File: src/rtl/s838_run_ctrl_if.sv
// Host and core signal bundle for s838_run_ctrl.
// The master modport is the host/core side; the slave modport is the sequencer.
interface s838_run_ctrl_if #(
    parameter int unsigned STEP_W = 16
);
    // host request side
    logic              start;
    logic [STEP_W-1:0] steps;
    logic              clear_first;
    logic              hold;
    logic              abort;
    logic              ld_en;
    logic [31:0]       ld_data;

    // core return side
    logic [31:0]       ns_in;
    logic              z_in;
    logic              w_in;

    // sequencer outputs
    logic [31:0]       y_out;
    logic              x_out;
    logic              clear_out;
    logic              busy;
    logic              done;
    logic              aborted;
    logic [STEP_W-1:0] z_count;
    logic              w_seen;
    logic [15:0]       sig;

    modport master (
        output start, steps, clear_first, hold, abort, ld_en, ld_data,
        output ns_in, z_in, w_in,
        input  y_out, x_out, clear_out, busy, done, aborted, z_count, w_seen, sig
    );

    modport slave (
        input  start, steps, clear_first, hold, abort, ld_en, ld_data,
        input  ns_in, z_in, w_in,
        output y_out, x_out, clear_out, busy, done, aborted, z_count, w_seen, sig
    );
endinterface

File: src/rtl/s838_run_ctrl.sv
// Run sequencer and Y state holder for the s838 next-state core.
// Optional Z signature (CRC-CCITT) is compiled in with `define S838_SIG_EN.
module s838_run_ctrl #(
    parameter int unsigned STEP_W = 16
) (
    input  logic             CK,
    input  logic             RSTn,
    s838_run_ctrl_if.slave   bus
);

    typedef enum logic [1:0] {
        S_IDLE = 2'd0,
        S_CLR  = 2'd1,
        S_RUN  = 2'd2,
        S_DONE = 2'd3
    } state_t;

    state_t            state_q;
    state_t            state_nxt;

    logic [31:0]       y_q;
    logic [STEP_W-1:0] remaining_q;
    logic [STEP_W-1:0] z_count_q;
    logic              w_seen_q;
    logic              aborted_q;

    logic              x_q;
    logic              clear_q;
    logic              busy_q;
    logic              done_q;
    logic              x_d;
    logic              clear_d;
    logic              busy_d;
    logic              done_d;

    logic              accept_c;
    logic              abort_c;
    logic              load_c;
    logic              step_c;

    // Qualified events for the datapath; hold only stalls RUN, abort wins over everything.
    always_comb begin
        accept_c = (state_q == S_IDLE) && bus.start;
        abort_c  = ((state_q == S_CLR) || (state_q == S_RUN)) && bus.abort;
        step_c   = (state_q == S_RUN) && !bus.abort && !bus.hold;
        load_c   = ((state_q == S_CLR) && !bus.abort) || step_c;
    end

    // State register.
    always_ff @(posedge CK or negedge RSTn) begin
        if (!RSTn) begin
            state_q <= S_IDLE;
        end else begin
            state_q <= state_nxt;
        end
    end

    // Next-state logic.
    always_comb begin
        state_nxt = state_q;
        case (state_q)
            S_IDLE: begin
                if (bus.start) begin
                    if (bus.steps == '0) begin
                        state_nxt = S_DONE;
                    end else if (bus.clear_first) begin
                        state_nxt = S_CLR;
                    end else begin
                        state_nxt = S_RUN;
                    end
                end
            end
            S_CLR: begin
                state_nxt = bus.abort ? S_DONE : S_RUN;
            end
            S_RUN: begin
                if (bus.abort) begin
                    state_nxt = S_DONE;
                end else if (!bus.hold && (remaining_q == STEP_W'(1))) begin
                    state_nxt = S_DONE;
                end
            end
            S_DONE: begin
                state_nxt = S_IDLE;
            end
            default: begin
                state_nxt = S_IDLE;
            end
        endcase
    end

    // Output decode of the upcoming state, registered below so outputs never see inputs directly.
    always_comb begin
        x_d     = 1'b0;
        clear_d = 1'b0;
        busy_d  = 1'b0;
        done_d  = 1'b0;
        case (state_nxt)
            S_CLR: begin
                x_d     = 1'b1;
                clear_d = 1'b1;
                busy_d  = 1'b1;
            end
            S_RUN: begin
                x_d     = 1'b1;
                busy_d  = 1'b1;
            end
            S_DONE: begin
                done_d  = 1'b1;
            end
            default: begin
                x_d     = 1'b0;
            end
        endcase
    end

    always_ff @(posedge CK or negedge RSTn) begin
        if (!RSTn) begin
            x_q     <= 1'b0;
            clear_q <= 1'b0;
            busy_q  <= 1'b0;
            done_q  <= 1'b0;
        end else begin
            x_q     <= x_d;
            clear_q <= clear_d;
            busy_q  <= busy_d;
            done_q  <= done_d;
        end
    end

    // Y register: preset only in IDLE, otherwise follows the core on load cycles.
    always_ff @(posedge CK or negedge RSTn) begin
        if (!RSTn) begin
            y_q <= 32'h0000_0000;
        end else if ((state_q == S_IDLE) && bus.ld_en) begin
            y_q <= bus.ld_data;
        end else if (load_c) begin
            y_q <= bus.ns_in;
        end
    end

    // Step counter and observation of the core outputs on sampled steps.
    always_ff @(posedge CK or negedge RSTn) begin
        if (!RSTn) begin
            remaining_q <= '0;
            z_count_q   <= '0;
            w_seen_q    <= 1'b0;
            aborted_q   <= 1'b0;
        end else if (accept_c) begin
            remaining_q <= bus.steps;
            z_count_q   <= '0;
            w_seen_q    <= 1'b0;
            aborted_q   <= 1'b0;
        end else if (abort_c) begin
            aborted_q   <= 1'b1;
        end else if (step_c) begin
            remaining_q <= remaining_q - STEP_W'(1);
            if (bus.z_in && (z_count_q != '1)) begin
                z_count_q <= z_count_q + STEP_W'(1);
            end
            w_seen_q    <= w_seen_q | bus.w_in;
        end
    end

`ifdef S838_SIG_EN
    logic [15:0] sig_q;
    logic        sig_fb_c;

    assign sig_fb_c = sig_q[15] ^ bus.z_in;

    // CRC-CCITT (0x1021) signature over the sampled Z stream.
    always_ff @(posedge CK or negedge RSTn) begin
        if (!RSTn) begin
            sig_q <= 16'h0000;
        end else if (accept_c) begin
            sig_q <= 16'hFFFF;
        end else if (step_c) begin
            sig_q <= {sig_q[14:0], 1'b0} ^ (sig_fb_c ? 16'h1021 : 16'h0000);
        end
    end

    assign bus.sig = sig_q;
`else
    assign bus.sig = 16'h0000;
`endif

    assign bus.y_out     = y_q;
    assign bus.x_out     = x_q;
    assign bus.clear_out = clear_q;
    assign bus.busy      = busy_q;
    assign bus.done      = done_q;
    assign bus.aborted   = aborted_q;
    assign bus.z_count   = z_count_q;
    assign bus.w_seen    = w_seen_q;

endmodule

File: src/flat_wrapper.sv
// flat-port wrapper written by rule: the top's interface ports become plain ports
module s838_run_ctrl_flat 
#(
    parameter int unsigned STEP_W = 16
)
  (CK, RSTn, bus_start, bus_steps, bus_clear_first, bus_hold, bus_abort, bus_ld_en, bus_ld_data, bus_ns_in, bus_z_in, bus_w_in, bus_y_out, bus_x_out, bus_clear_out, bus_busy, bus_done, bus_aborted, bus_z_count, bus_w_seen, bus_sig);
  s838_run_ctrl_if #(.STEP_W(STEP_W)) bus_i ();
  input  logic CK;
  input  logic RSTn;
  input wire logic [$bits(bus_i.start)-1:0] bus_start;
  input wire logic [$bits(bus_i.steps)-1:0] bus_steps;
  input wire logic [$bits(bus_i.clear_first)-1:0] bus_clear_first;
  input wire logic [$bits(bus_i.hold)-1:0] bus_hold;
  input wire logic [$bits(bus_i.abort)-1:0] bus_abort;
  input wire logic [$bits(bus_i.ld_en)-1:0] bus_ld_en;
  input wire logic [$bits(bus_i.ld_data)-1:0] bus_ld_data;
  input wire logic [$bits(bus_i.ns_in)-1:0] bus_ns_in;
  input wire logic [$bits(bus_i.z_in)-1:0] bus_z_in;
  input wire logic [$bits(bus_i.w_in)-1:0] bus_w_in;
  output wire logic [$bits(bus_i.y_out)-1:0] bus_y_out;
  output wire logic [$bits(bus_i.x_out)-1:0] bus_x_out;
  output wire logic [$bits(bus_i.clear_out)-1:0] bus_clear_out;
  output wire logic [$bits(bus_i.busy)-1:0] bus_busy;
  output wire logic [$bits(bus_i.done)-1:0] bus_done;
  output wire logic [$bits(bus_i.aborted)-1:0] bus_aborted;
  output wire logic [$bits(bus_i.z_count)-1:0] bus_z_count;
  output wire logic [$bits(bus_i.w_seen)-1:0] bus_w_seen;
  output wire logic [$bits(bus_i.sig)-1:0] bus_sig;
  assign bus_i.start = bus_start;
  assign bus_i.steps = bus_steps;
  assign bus_i.clear_first = bus_clear_first;
  assign bus_i.hold = bus_hold;
  assign bus_i.abort = bus_abort;
  assign bus_i.ld_en = bus_ld_en;
  assign bus_i.ld_data = bus_ld_data;
  assign bus_i.ns_in = bus_ns_in;
  assign bus_i.z_in = bus_z_in;
  assign bus_i.w_in = bus_w_in;
  assign bus_y_out = bus_i.y_out;
  assign bus_x_out = bus_i.x_out;
  assign bus_clear_out = bus_i.clear_out;
  assign bus_busy = bus_i.busy;
  assign bus_done = bus_i.done;
  assign bus_aborted = bus_i.aborted;
  assign bus_z_count = bus_i.z_count;
  assign bus_w_seen = bus_i.w_seen;
  assign bus_sig = bus_i.sig;
  s838_run_ctrl #(.STEP_W(STEP_W)) u_core (.CK(CK), .RSTn(RSTn), .bus(bus_i));
endmodule
File: config.mk
export PLATFORM = ihp-sg13g2
export DESIGN_NAME = s838_run_ctrl_flat
export DESIGN_NICKNAME = d
export VERILOG_FILES = /design/src/rtl/s838_run_ctrl_if.sv /design/src/rtl/s838_run_ctrl.sv /design/src/flat_wrapper.sv
export SDC_FILE = /design/constraint.sdc
export NUM_CORES = 1
export LEC_CHECK = 0
export BUFFER_PORTS_ARGS = -buffer_cell sg13g2_buf_4
export CORE_AREA = 18 18 142 145
export DETAILED_ROUTE_END_ITERATION = 10
export DIE_AREA = 0 0 160 163
export PLACE_DENSITY = 0.77
export RECOVER_POWER = 25
export SYNTH_ARGS = -nofsm -noshare
export SYNTH_HDL_FRONTEND = slang
export SYNTH_SLANG_ARGS = --single-unit
File: constraint.sdc
create_clock -name CK -period 1.3 [get_ports CK]
set_input_delay 0.065 -clock CK [delete_from_list [all_inputs] [get_ports CK]]
set_output_delay 0.065 -clock CK [all_outputs]
set_load 0.05 [all_outputs]
## After elaboration in Yosys (flattened, before gate mapping)

Cells that the tools add are included.

| storage, ports and cells | value |
|---|---|
| output and inout port bits | 70 |
| bits in writable memories | 0 |
| bits in latches | 0 |
| bits of input ports | 89 |
| register bits after elaboration | 71 |
| bits in read-only memories | 0 |
| word-level logic and storage cells | 66 |
| memories | 0 |

| operators by class | value |
|---|---|
| equality and inequality tests | 9 |
| multiply operators | 0 |
| bitwise logic cells | 1 |
| add/subtract/negate cells | 2 |
| order comparisons | 0 |
| divide/modulo/power cells | 0 |
| mux-type cells | 24 |
| shifts and indexed selects | 0 |
| reduce and logical (&&, ||, !) cells | 21 |

Operator list:

| cell | number |
|---|---|
| $mux 16 | 7 |
| $mux 32 | 2 |
| $add 16x1->16 const B | 1 |
| $eq 16x1->1 const B | 1 |
| $logic_not 16->1 | 1 |
| $ne 16x16->1 const B | 1 |
| $sub 16x1->16 const B | 1 |
| $mux 2 | 5 |
| $mux 1 | 9 |
| $eq 2x2->1 const B | 4 |
| $logic_and 1x1->1 | 8 |
| $pmux 2 s4 | 1 |
| $reduce_bool 2->1 | 4 |
| $eq 2x1->1 const B | 2 |
| $reduce_and 3->1 | 1 |
| $logic_not 1->1 | 2 |
| $logic_not 2->1 | 1 |
| $logic_or 1x1->1 | 2 |
| $ne 2x1->1 const B | 1 |
| $reduce_and 2->1 | 1 |
| $reduce_or 2->1 | 1 |
| $or 1x1->1 | 1 |

## Longest topological paths before layout

Gate-level depths: netlist of run 1.

| logic depth | value |
|---|---|
| depth after elaboration | 8 |
| gate-level depth with buffers | 7 |
| depth with buffers taken out | 5 |

## Worst setup path after synthesis of run 1

Ideal clock, no wire load.

| path | value |
|---|---|
| path kind | flip-flop to flip-flop |
| start point | register u_core.z_count_q[0], in the netlist u_core.bus.z_count[0] |
| end point | register u_core.z_count_q[9], in the netlist u_core.bus.z_count[9] |
| path buffers | 0 |
| path slack | -23 ps |
| stages on the path, launching flop included | 6 |
| required time | 1178 ps |
| data arrival time | 1201 ps |
| setup time | 122 ps |
| period minus slack after synthesis | 1323 ps |
| cells stage by stage | dfrbpq_1 and4_1 and2_1 nand4_1 nor3_2 mux2_1 |

| between the ends | value |
|---|---|
| cells in the longest elaborated chain, start to end | 5 |
| elaborated cells on any way between the ends | 9 |
| classes of those cells | add/sub (1); eq/ne (1); mux (4); reduce/logical (3) |

Ends and longest elaborated chain:

| what | RTL line | RTL |
|---|---|---|
| start: declaration | s838_run_ctrl.sv:23 | `logic [STEP_W-1:0] z_count_q;` |
| start signal: assignment | s838_run_ctrl.sv:159 | `z_count_q <= z_count_q + STEP_W'(1);` |
| $add 16x1->16 | s838_run_ctrl.sv:159 |  |
| $mux 16 | s838_run_ctrl.sv:158 | `if (bus.z_in && (z_count_q != '1)) begin` |
| $mux 16 | s838_run_ctrl.sv:156 | `end else if (step_c) begin` |
| $mux 16 | s838_run_ctrl.sv:154 | `end else if (abort_c) begin` |
| $mux 16 | s838_run_ctrl.sv:149 | `end else if (accept_c) begin` |

Several ways; a longest one is shown, not always the timed one. The select of a mux whose other input is x is not followed.
A chain may end at the register's enable or synchronous reset.

## Worst setup path after layout of run 1

| path | value |
|---|---|
| start point | register u_core.z_count_q[8], in the netlist u_core.bus.z_count[8] |
| end point | register u_core.z_count_q[14], in the netlist u_core.bus.z_count[14] |

The elaborated chain is that of the path after synthesis.

==> results of run 1 <==
[sequential cells by signal, summed over array words and instances (netlist names)]
signal	cells
u_core.remaining_q	16
u_core.bus.done	1
u_core.state_q	2
u_core.bus.w_seen	1
u_core.bus.clear_out	1
u_core.bus.y_out	32
u_core.bus.x_out	1
u_core.bus.z_count	16
u_core.bus.aborted	1
[power breakdown]
group	internal [mW]	switching [mW]
clock network	0.999	0.623
registers	4.13	0.375
logic	1.75	2.04
[kinds of logic after synthesis]
| family | after synthesis | synth area share, % |
|---|---|---|
| XOR/XNOR | 7 | 1.483 |
| flip-flops | 71 | 50.77 |
| other | 1 | 0.1059 |
| buffers and inverters | 46 | 4.952 |
| AND/OR/NAND/NOR | 128 | 17.98 |
| multiplexers | 67 | 17.74 |
| AO/OA/AOI/OAI | 51 | 6.964 |
[synthesized netlist by cell type, drive strengths merged]
library cell  count
or4               5
nor2b             3
nor4              9
o21ai            27
mux2             67
buf              35
xnor2             5
xor2              2
and2             12
and4              7
nand2            26
nor3             14
nand3b            1
a22oi             2
nand3            11
and3              1
a21oi            20
or3               5
nor2             17
nand4            10
tielo             1
inv              11
nand2b            7
dfrbpq           71
a221oi            2
[timing repair]
action,4_1_cts,5_1_grt
hold buffers,20,3
pin swaps,0,1
setup buffers,1,5
gates resized for setup,2,6
endpoints found under the setup margin,2,25
endpoints found under the hold margin,23,2
[area by class of cell]
cell class              count  share of cell area [%]
clock buffers              23                   4.313
clock inverters             9                  0.4852
inverters                  11                  0.5930
multi-input cells         253                   30.12
flip-flops and latches     71                   34.52
tie cells                  16                   1.150
repair buffers            217                   28.82
[worst max-delay path, stage by stage (launching register included)]
cell	delay, ps
dfrbpq_1	240
and4_1	230
and2_1	130
and4_2	230
nand2b_1	80
a221oi_1	160
[path summary, 6_finish.rpt]
kind / startpoint / end / cells past startpoint
setup / recovery: u_core.bus.z_count[8] / u_core.bus.z_count[14] / 5
hold / removal: bus_clear_first / u_core.state_q[0] / 3
setup reg to reg: u_core.bus.z_count[8] / u_core.bus.z_count[14] / 5
hold reg to reg: u_core.bus.aborted / u_core.bus.aborted / 2
max in group asynchronous: RSTn / u_core.remaining_q[13] / 4
min in group asynchronous: RSTn / u_core.bus.y_out[7] / 2
[metal layers]
| layer | vias up | track usage [%] | routed length [microns] |
|---|---|---|---|
| Metal5 | - | 0 | 7 |
| Metal4 | 2 | 0 | 343 |
| Metal3 | 73 | 13.46 | 7614 |
| Metal2 | 1564 | 20.64 | 8017 |
| Metal1 | 1799 | - | - |
==> results.py, run 1 <==
metrics = {
    "run_status": {
        "status": "finished with violations",
        "failed_checks": "max-fanout violations",
    },
    "setup_path": {
        "cp-start-kind": "flip-flop",
        "crit_arrival_ps": 1400,
        "worstPathRequired_ps": 1480,
        "cp-end-kind": "flip-flop",
        "regToRegSetupSlack_ps": 80,
        "path_max_fanout": 6,
        "crit_type": "reg2reg",
    },
    "die": {
        "num_tap_cells": 0,
        "fp-row-count": 33,
        "dieHeight_microns": 163,
        "core_sq_um": 15390,
        "die-area_sq_um": 26080,
        "die-width_microns": 160,
        "io_pins": 159,
        "initial_core_util_pct": 44.52,
    },
    "layout": {
        "final_area_sq_um": 10100,
        "fillCellCount": 705,
        "antenna_cells": 0,
        "final_common_cell": "buf_4",
        "layout_common_cells": "144 x buf_4, 67 x mux2_1, 67 x dfrbpq_1",
        "area_delta_synth_final_pct": 47.38,
        "nets": 676,
        "final_cells": 600,
        "utilization_pct": 65.62,
        "regArea_sq_um": 3485,
        "drive_above_1_share_pct": 31.17,
        "multi_input_area_sq_um": 3041,
    },
    "sta": {
        "max_freq_mhz": 819.3,
        "setup_viol": 0,
        "final_hold_viol_count": 0,
        "relSlewSlack_pct": 85.06,
        "finalMaxSlewViolations": 0,
        "finalCritPeriodShare_pct": 93.89,
        "worst_pin_slew_ps": 374.6,
        "drv_fanout": 1,
        "tns_ps": 0,
        "layout_min_cycle_time_ps": 1221,
        "clock-skew-final_ps": 4.314,
        "rsz0062_at_grt": "false",
        "whs_ps": 15.42,
        "setup_ws_ps": 79.49,
    },
    "placement": {
        "place.gp.congestion": 0.6040,
        "dp_slack_ps": -22.07,
        "post-dp-hpwl_mm": 12.84,
        "dpl.cell_count": 539,
        "place.port_buffers": 142,
        "placed_area_sq_um": 9177,
    },
    "grt": {
        "grt_pass1_wl_mm": 24.08,
        "grt_max_degree": 17,
        "overflow": 0,
        "grtUsageTotal_pct": 8.297,
        "antenna_found_initial": 0,
        "grt_pass1_vias": 3526,
    },
    "hold_path": {
        "worstHoldPathType": "in2reg",
    },
    "synth": {
        "yosys-top-cells-area": "dfrbpq_1 51%, mux2_1 18%, o21ai_1 3.6%",
        "syn_area_per_cell_sq_um": 18.47,
        "synth_top_area_share_pct": 50.77,
        "synth_cell_type_count": 30,
        "synth_seq_cells": 71,
        "synth_area_leader_cell": "dfrbpq_1",
        "synthCells": 371,
        "yosysSeqAreaShare_pct": 50.77,
        "netlist_area_sq_um": 6851,
        "ys_warn_count": 1,
    },
    "clock_network": {
        "htreeDepth": 4,
        "clk_latency_ps": 330,
        "clock_path_buffers": 2,
        "cts_buffers": 17,
        "clkSinkCount": 71,
        "cts_tree": "done",
        "clockRootBuffer": "buf_4",
        "clk_pin_slew_ps": 30,
    },
    "routing": {
        "drc": 0,
        "ant_nets": 0,
        "drt_iter0_markers": 226,
        "vias": 3438,
        "dr.pass1.iters": 4,
        "wire_per_inst_microns": 26.64,
        "via_per_inst": 5.730,
        "drt_wl_total_mm": 15.98,
    },
    "pwr": {
        "p_leak_nw": 430.7,
        "power_density_nw_per_um2": 981.8,
        "vdd_drop_max_uv": 17870,
        "power_mw": 9.914,
    },
    "flow_run": {
        "cap_violations": 0,
    },
}
No activity file was read; power rests on OpenSTA's default activity.
==> inputs of run 2 (changes only) <==
--- a/config.mk
+++ b/config.mk
@@ -7,8 +7,10 @@
 export LEC_CHECK = 0
 export BUFFER_PORTS_ARGS = -buffer_cell sg13g2_buf_4
-export CORE_AREA = 18 18 142 145
+export CELL_PAD_IN_SITES_DETAIL_PLACEMENT = 0
+export CELL_PAD_IN_SITES_GLOBAL_PLACEMENT = 1
+export CORE_AREA = 18 18 157 160
 export DETAILED_ROUTE_END_ITERATION = 10
-export DIE_AREA = 0 0 160 163
-export PLACE_DENSITY = 0.77
+export DIE_AREA = 0 0 175 178
+export PLACE_DENSITY_LB_ADDON = 0.1
 export RECOVER_POWER = 25
 export SYNTH_ARGS = -nofsm -noshare
==> constraint.sdc (replaced) <==
create_clock -name CK -period 1.3 [get_ports CK]
set_input_delay 0.065 -clock CK [delete_from_list [all_inputs] [get_ports CK]]
set_output_delay 0.065 -clock CK [all_outputs]
set_load 0.1 [all_outputs]
==> run 2 against run 1 <==
Effect of this change:
- the flow still finishes with violations (max-fanout violations)
- clock power grew 66%
- register-to-register slack is essentially flat
- cell count grew 0.83%
- first-iteration DRC count shrank 35%
- critical path type unchanged
- largest cell class unchanged
- highest routed layer is now Metal4
==> results.py, run 2 (synthesis results as in run 1) <==
metrics = {
    "run_status": {
        "status": "finished with violations",
        "failed_checks": "max-fanout violations",
    },
    "grt": {
        "antenna_found_initial": 0,
        "grt_max_degree": 17,
        "grtUsageTotal_pct": 7.289,
        "overflow": 0,
        "grt_pass1_wl_mm": 25.17,
        "grt_pass1_vias": 3660,
    },
    "setup_path": {
        "cp-end-kind": "flip-flop",
        "cp-start-kind": "flip-flop",
        "crit_arrival_ps": 1380,
        "path_max_fanout": 7,
        "crit_chain": "nand2b_2 -> nor4_2 -> and4_2 -> nand2b_1 -> a221oi_1",
        "crit_type": "reg2reg",
        "max_stage_delay_ps": 290,
        "cp_slowest_cell": "and4_2",
        "worstPathRequired_ps": 1450,
    },
    "layout": {
        "layout_common_cells": "131 x buf_4, 70 x buf_1, 67 x mux2_1",
        "final_common_cell": "buf_4",
        "largest_reg_flops": 32,
        "fillCellCount": 1094,
        "antenna_cells": 0,
        "multi_input_area_sq_um": 3048,
        "area_delta_synth_final_pct": 50.74,
        "final_area_sq_um": 10330,
        "utilization_pct": 53.23,
        "regArea_sq_um": 3505,
        "nets": 681,
        "drive_above_1_share_pct": 29.42,
    },
    "clock_network": {
        "clk_pin_slew_ps": 30,
        "clock_path_buffers": 2,
        "clockRootBuffer": "buf_8",
        "cts_tree": "done",
        "htreeDepth": 4,
        "clkSinkCount": 71,
        "cts_buffers": 17,
        "clk_latency_ps": 290,
    },
    "pwr": {
        "power_density_nw_per_um2": 1150,
        "p_leak_nw": 655.3,
        "vdd_drop_max_uv": 23330,
    },
    "routing": {
        "drt_wl_total_mm": 16.60,
        "via_per_inst": 5.519,
        "wire_per_inst_microns": 27.44,
        "vias": 3339,
        "dr.pass1.iters": 4,
        "drc": 0,
        "ant_nets": 0,
        "drt_iter0_markers": 147,
    },
    "die": {
        "dieHeight_microns": 178,
        "core_sq_um": 19400,
        "die-area_sq_um": 31150,
        "die-width_microns": 175,
        "io_pins": 159,
        "num_tap_cells": 0,
        "initial_core_util_pct": 35.31,
        "fp-row-count": 37,
    },
    "sta": {
        "setup_viol": 0,
        "setup_ws_ps": 69.87,
        "max_freq_mhz": 812.9,
        "drv_fanout": 1,
        "finalCritPeriodShare_pct": 94.63,
        "whs_ps": 60.39,
        "layout_min_cycle_time_ps": 1230,
        "worst_pin_slew_ps": 444.4,
        "final_hold_viol_count": 0,
        "clock-skew-final_ps": 3.240,
        "finalMaxSlewViolations": 0,
        "relSlewSlack_pct": 82.28,
    },
    "hold_path": {
        "worstHoldPathType": "in2reg",
    },
    "placement": {
        "place.gp.congestion": 0.5268,
        "place.port_buffers": 142,
        "placed_area_sq_um": 9157,
        "post-dp-hpwl_mm": 13.30,
        "dp_slack_ps": 12.31,
    },
    "flow_run": {
        "cap_violations": 0,
    },
}
## run 2: cell types whose count changed in the layout (fill, tap and decap cells not counted), moves of 6 or more
cell	previous run	this run
buf_16	0	16
buf_4	144	131
dfrbpq_2	4	15
buf_1	40	70
buf_8	20	1
dfrbpq_1	67	56
buf_2	13	7
## run 2: final timing paths
check / from / endpoint / slack (ps) / cells past startpoint
setup / recovery: u_core.state_q[0] / u_core.bus.z_count[14] / 70 / 5
hold reg to reg: u_core.bus.aborted / u_core.bus.aborted / 300 / 2
min in group asynchronous: RSTn / u_core.remaining_q[14] / 430 / 2
setup reg to reg: u_core.state_q[0] / u_core.bus.z_count[14] / 70 / 5
max in group asynchronous: RSTn / u_core.bus.z_count[5] / 320 / 4
hold / removal: bus_clear_first / u_core.state_q[0] / 60 / 3
## run 2: final cells by class
type / count / area share [%]
clock buffer: 23 / 7.677
tie: 16 / 1.124
multi-input combinational: 253 / 29.51
timing repair buffer: 222 / 26.69
inverter: 11 / 0.5798
clock inverter: 9 / 0.4743
sequential: 71 / 33.94
## run 2: timing repair
| action | in CTS | in global routing |
|---|---|---|
| setup buffers | 0 | 13 |
| setup endpoints to repair | 0 | 53 |
| gates resized for setup | 0 | 12 |
| hold endpoints to repair | 22 | 0 |
| hold buffers | 20 | 0 |
## run 2: per-stage QoR
stage | cells | TNS, ps | total power [mW]
after floorplan | 386 | -3.622 | 7.900
after global placement | 540 | 0 | 9.291
after detailed placement | 540 | 0 | 9.304
after CTS | 592 | 0 | 12.09
after global routing | 605 | -4.765 | 12.39
final | 605 | 0 | 11.88
## run 2: routing by layer
metal / share of wire (%) / wire, microns / GRT usage [%] / vias up
Metal3: 50 / 8219 / 12.60 / 32
Metal4: 1.2 / 207 / 0 / 0
Metal1: - / - / - / 1807
Metal2: 49 / 8175 / 17.08 / 1500
Metal5: 0 / 0 / 0 / -
## run 2: critical path, delay by kind of cell, from the launching register on
kind	cells	cell delay (ps)
and+or+nand+nor	4	730
DFF	1	210
AOI/OAI and AO/OA	1	150
## run 2: power by group
part           total, mW  switching (mW)  internal [mW]
sequential          4.49           0.355           4.13
combinational       4.70            3.12           1.57
clock               2.69           0.783           1.91
total               11.9            4.26           7.62
==> inputs of run 3 (changes only) <==
Settings changed: CORE_AREA 18 18 157 160 to 18 18 146 149, DIE_AREA 0 0 175 178 to 0 0 164 167.
Clock period 1.3 ns to 1.5 ns, I/O delays scaled along.
==> run 3 against run 2 <==
Effect of this change:
- the run still ends with max-fanout violations unresolved
- register-to-register slack improved by 90 ps
- clock skew increased by 1.2 ps
- maximum frequency is 8.1% lower
- critical path depth did not move
- clock power is 48% lower
- non-clock buffer count shrank 24
- sequential cell count stayed put
- critical path type unchanged
- critical endpoint is now u_core.bus.z_count[9]
- largest power group unchanged
==> results.py, run 3 (synthesis results as in run 1) <==
metrics = {
    "grt": {
        "grt_pass1_wl_mm": 24.13,
        "antenna_found_initial": 0,
        "grt_pass1_vias": 3577,
        "grt_max_degree": 17,
        "overflow": 0,
        "grtUsageTotal_pct": 7.773,
    },
    "clock_network": {
        "cts_buffers": 17,
        "cts_setup_buffers": 0,
        "postCtsHoldBufs": 20,
        "cts_resized": 0,
        "clockRootBuffer": "buf_4",
        "clk_latency_ps": 330,
        "htreeDepth": 4,
        "clock_path_buffers": 2,
        "cts_tree": "done",
        "clkSinkCount": 71,
        "clk_pin_slew_ps": 30,
    },
    "setup_path": {
        "path_max_fanout": 8,
        "cp-start-kind": "flip-flop",
        "cp_slowest_cell": "nand4_1",
        "cp-end-kind": "flip-flop",
        "rr_worst_depth": 5,
        "crit_chain": "nand2b_2 -> nor4_2 -> nand4_1 -> nor3_2 -> mux2_1",
        "cp-startpoint": "u_core.state_q[0]",
        "reg2reg_from": "u_core.state_q[0]",
        "worstPathRequired_ps": 1720,
        "crit_type": "reg2reg",
        "crit_arrival_ps": 1560,
        "max_stage_delay_ps": 310,
        "path_buf_inv": 0,
        "cp.depth": 5,
        "critical-path-top-delay-family": "simple AND/OR/NAND/NOR gates",
    },
    "pwr": {
        "vdd_drop_max_uv": 23160,
        "p_leak_nw": 495.3,
        "power_density_nw_per_um2": 956.9,
        "power_mw": 9.372,
    },
    "sta": {
        "relSlewSlack_pct": 80.39,
        "drv_fanout": 1,
        "rsz0062_at_grt": "false",
        "worst_pin_slew_ps": 491.6,
        "finalCritPeriodShare_pct": 89.20,
        "tns_ps": 0,
        "setup_viol": 0,
        "clock-skew-final_ps": 4.484,
        "max_freq_mhz": 747.4,
        "whs_ps": 25.50,
        "final_hold_viol_count": 0,
        "layout_min_cycle_time_ps": 1338,
        "finalMaxSlewViolations": 0,
        "setup_ws_ps": 162.0,
    },
    "run_status": {
        "status": "finished with violations",
        "failed_checks": "max-fanout violations",
    },
    "hold_path": {
        "worstHoldPathType": "in2reg",
        "min-delay-start": "bus_clear_first",
        "min_delay_path_depth": 3,
    },
    "die": {
        "initial_core_util_pct": 41.75,
        "fp-row-count": 34,
        "io_pins": 159,
        "core_sq_um": 16410,
        "dieHeight_microns": 167,
        "die-width_microns": 164,
        "num_tap_cells": 0,
        "die-area_sq_um": 27390,
    },
    "routing": {
        "drc": 0,
        "vias": 3282,
        "dr.pass1.iters": 4,
        "metal4_wirelength_microns": 73,
        "drt_iter0_markers": 140,
        "ant_nets": 0,
        "wl_metal3_mm": 7.438,
        "wl_metal2_mm": 8.150,
        "drt_wl_total_mm": 15.66,
        "via_per_inst": 5.649,
        "wire_per_inst_microns": 26.96,
    },
    "placement": {
        "placed_area_sq_um": 9027,
        "dpl.cell_count": 529,
        "post-dp-hpwl_mm": 12.69,
        "place.gp.congestion": 0.4957,
        "dp_slack_ps": 181.2,
        "place.port_buffers": 142,
    },
    "layout": {
        "largest_reg_flops": 32,
        "layout_common_cells": "137 x buf_4, 70 x dfrbpq_1, 67 x mux2_1",
        "final_common_cell": "buf_4",
        "final_cells": 581,
        "nets": 657,
        "antenna_cells": 0,
        "drive_above_1_share_pct": 27.71,
        "utilization_pct": 59.69,
        "fillCellCount": 852,
        "area_delta_synth_final_pct": 42.96,
        "final_area_sq_um": 9794,
    },
    "flow_run": {
        "cap_violations": 0,
    },
}
-- run 3: worst min-delay path: stages --
cell and delay, ps:
buf_4 70, o21ai_1 80, nand3_1 60
-- run 3: path summary, 6_finish.rpt --
| path | endpoint | slack [ps] |
|---|---|---|
| max | u_core.bus.z_count[9] | 160 |
| min | u_core.state_q[0] | 30 |
| max reg2reg | u_core.bus.z_count[9] | 160 |
| min reg2reg | u_core.remaining_q[5] | 300 |
| max in group asynchronous | u_core.bus.y_out[6] | 520 |
| min in group asynchronous | u_core.bus.z_count[10] | 450 |
-- run 3: power breakdown --
part	total, mW	switching (mW)	internal (mW)
Clock	1.41	0.547	0.866
Sequential	3.91	0.339	3.57
Combinational	4.05	2.65	1.40
Total	9.37	3.54	5.83
-- run 3: layout make-up --
class | instances | area [sq um] | share of cell area (%)
flip-flops and latches | 71 | 3480 | 35.53
clock inverters | 9 | 48.99 | 0.5002
clock buffers | 23 | 435.5 | 4.446
tie cells | 16 | 116.1 | 1.186
multi-input cells | 253 | 3026 | 30.90
repair buffers | 198 | 2627 | 26.82
inverters | 11 | 59.88 | 0.6113
-- run 3: routing by layer --
metal / part of all wire [%] / GRT usage [%]
Metal2: 52 / 18.58
Metal3: 47 / 13.01
Metal4: 0.47 / 0
Metal5: 0 / 0
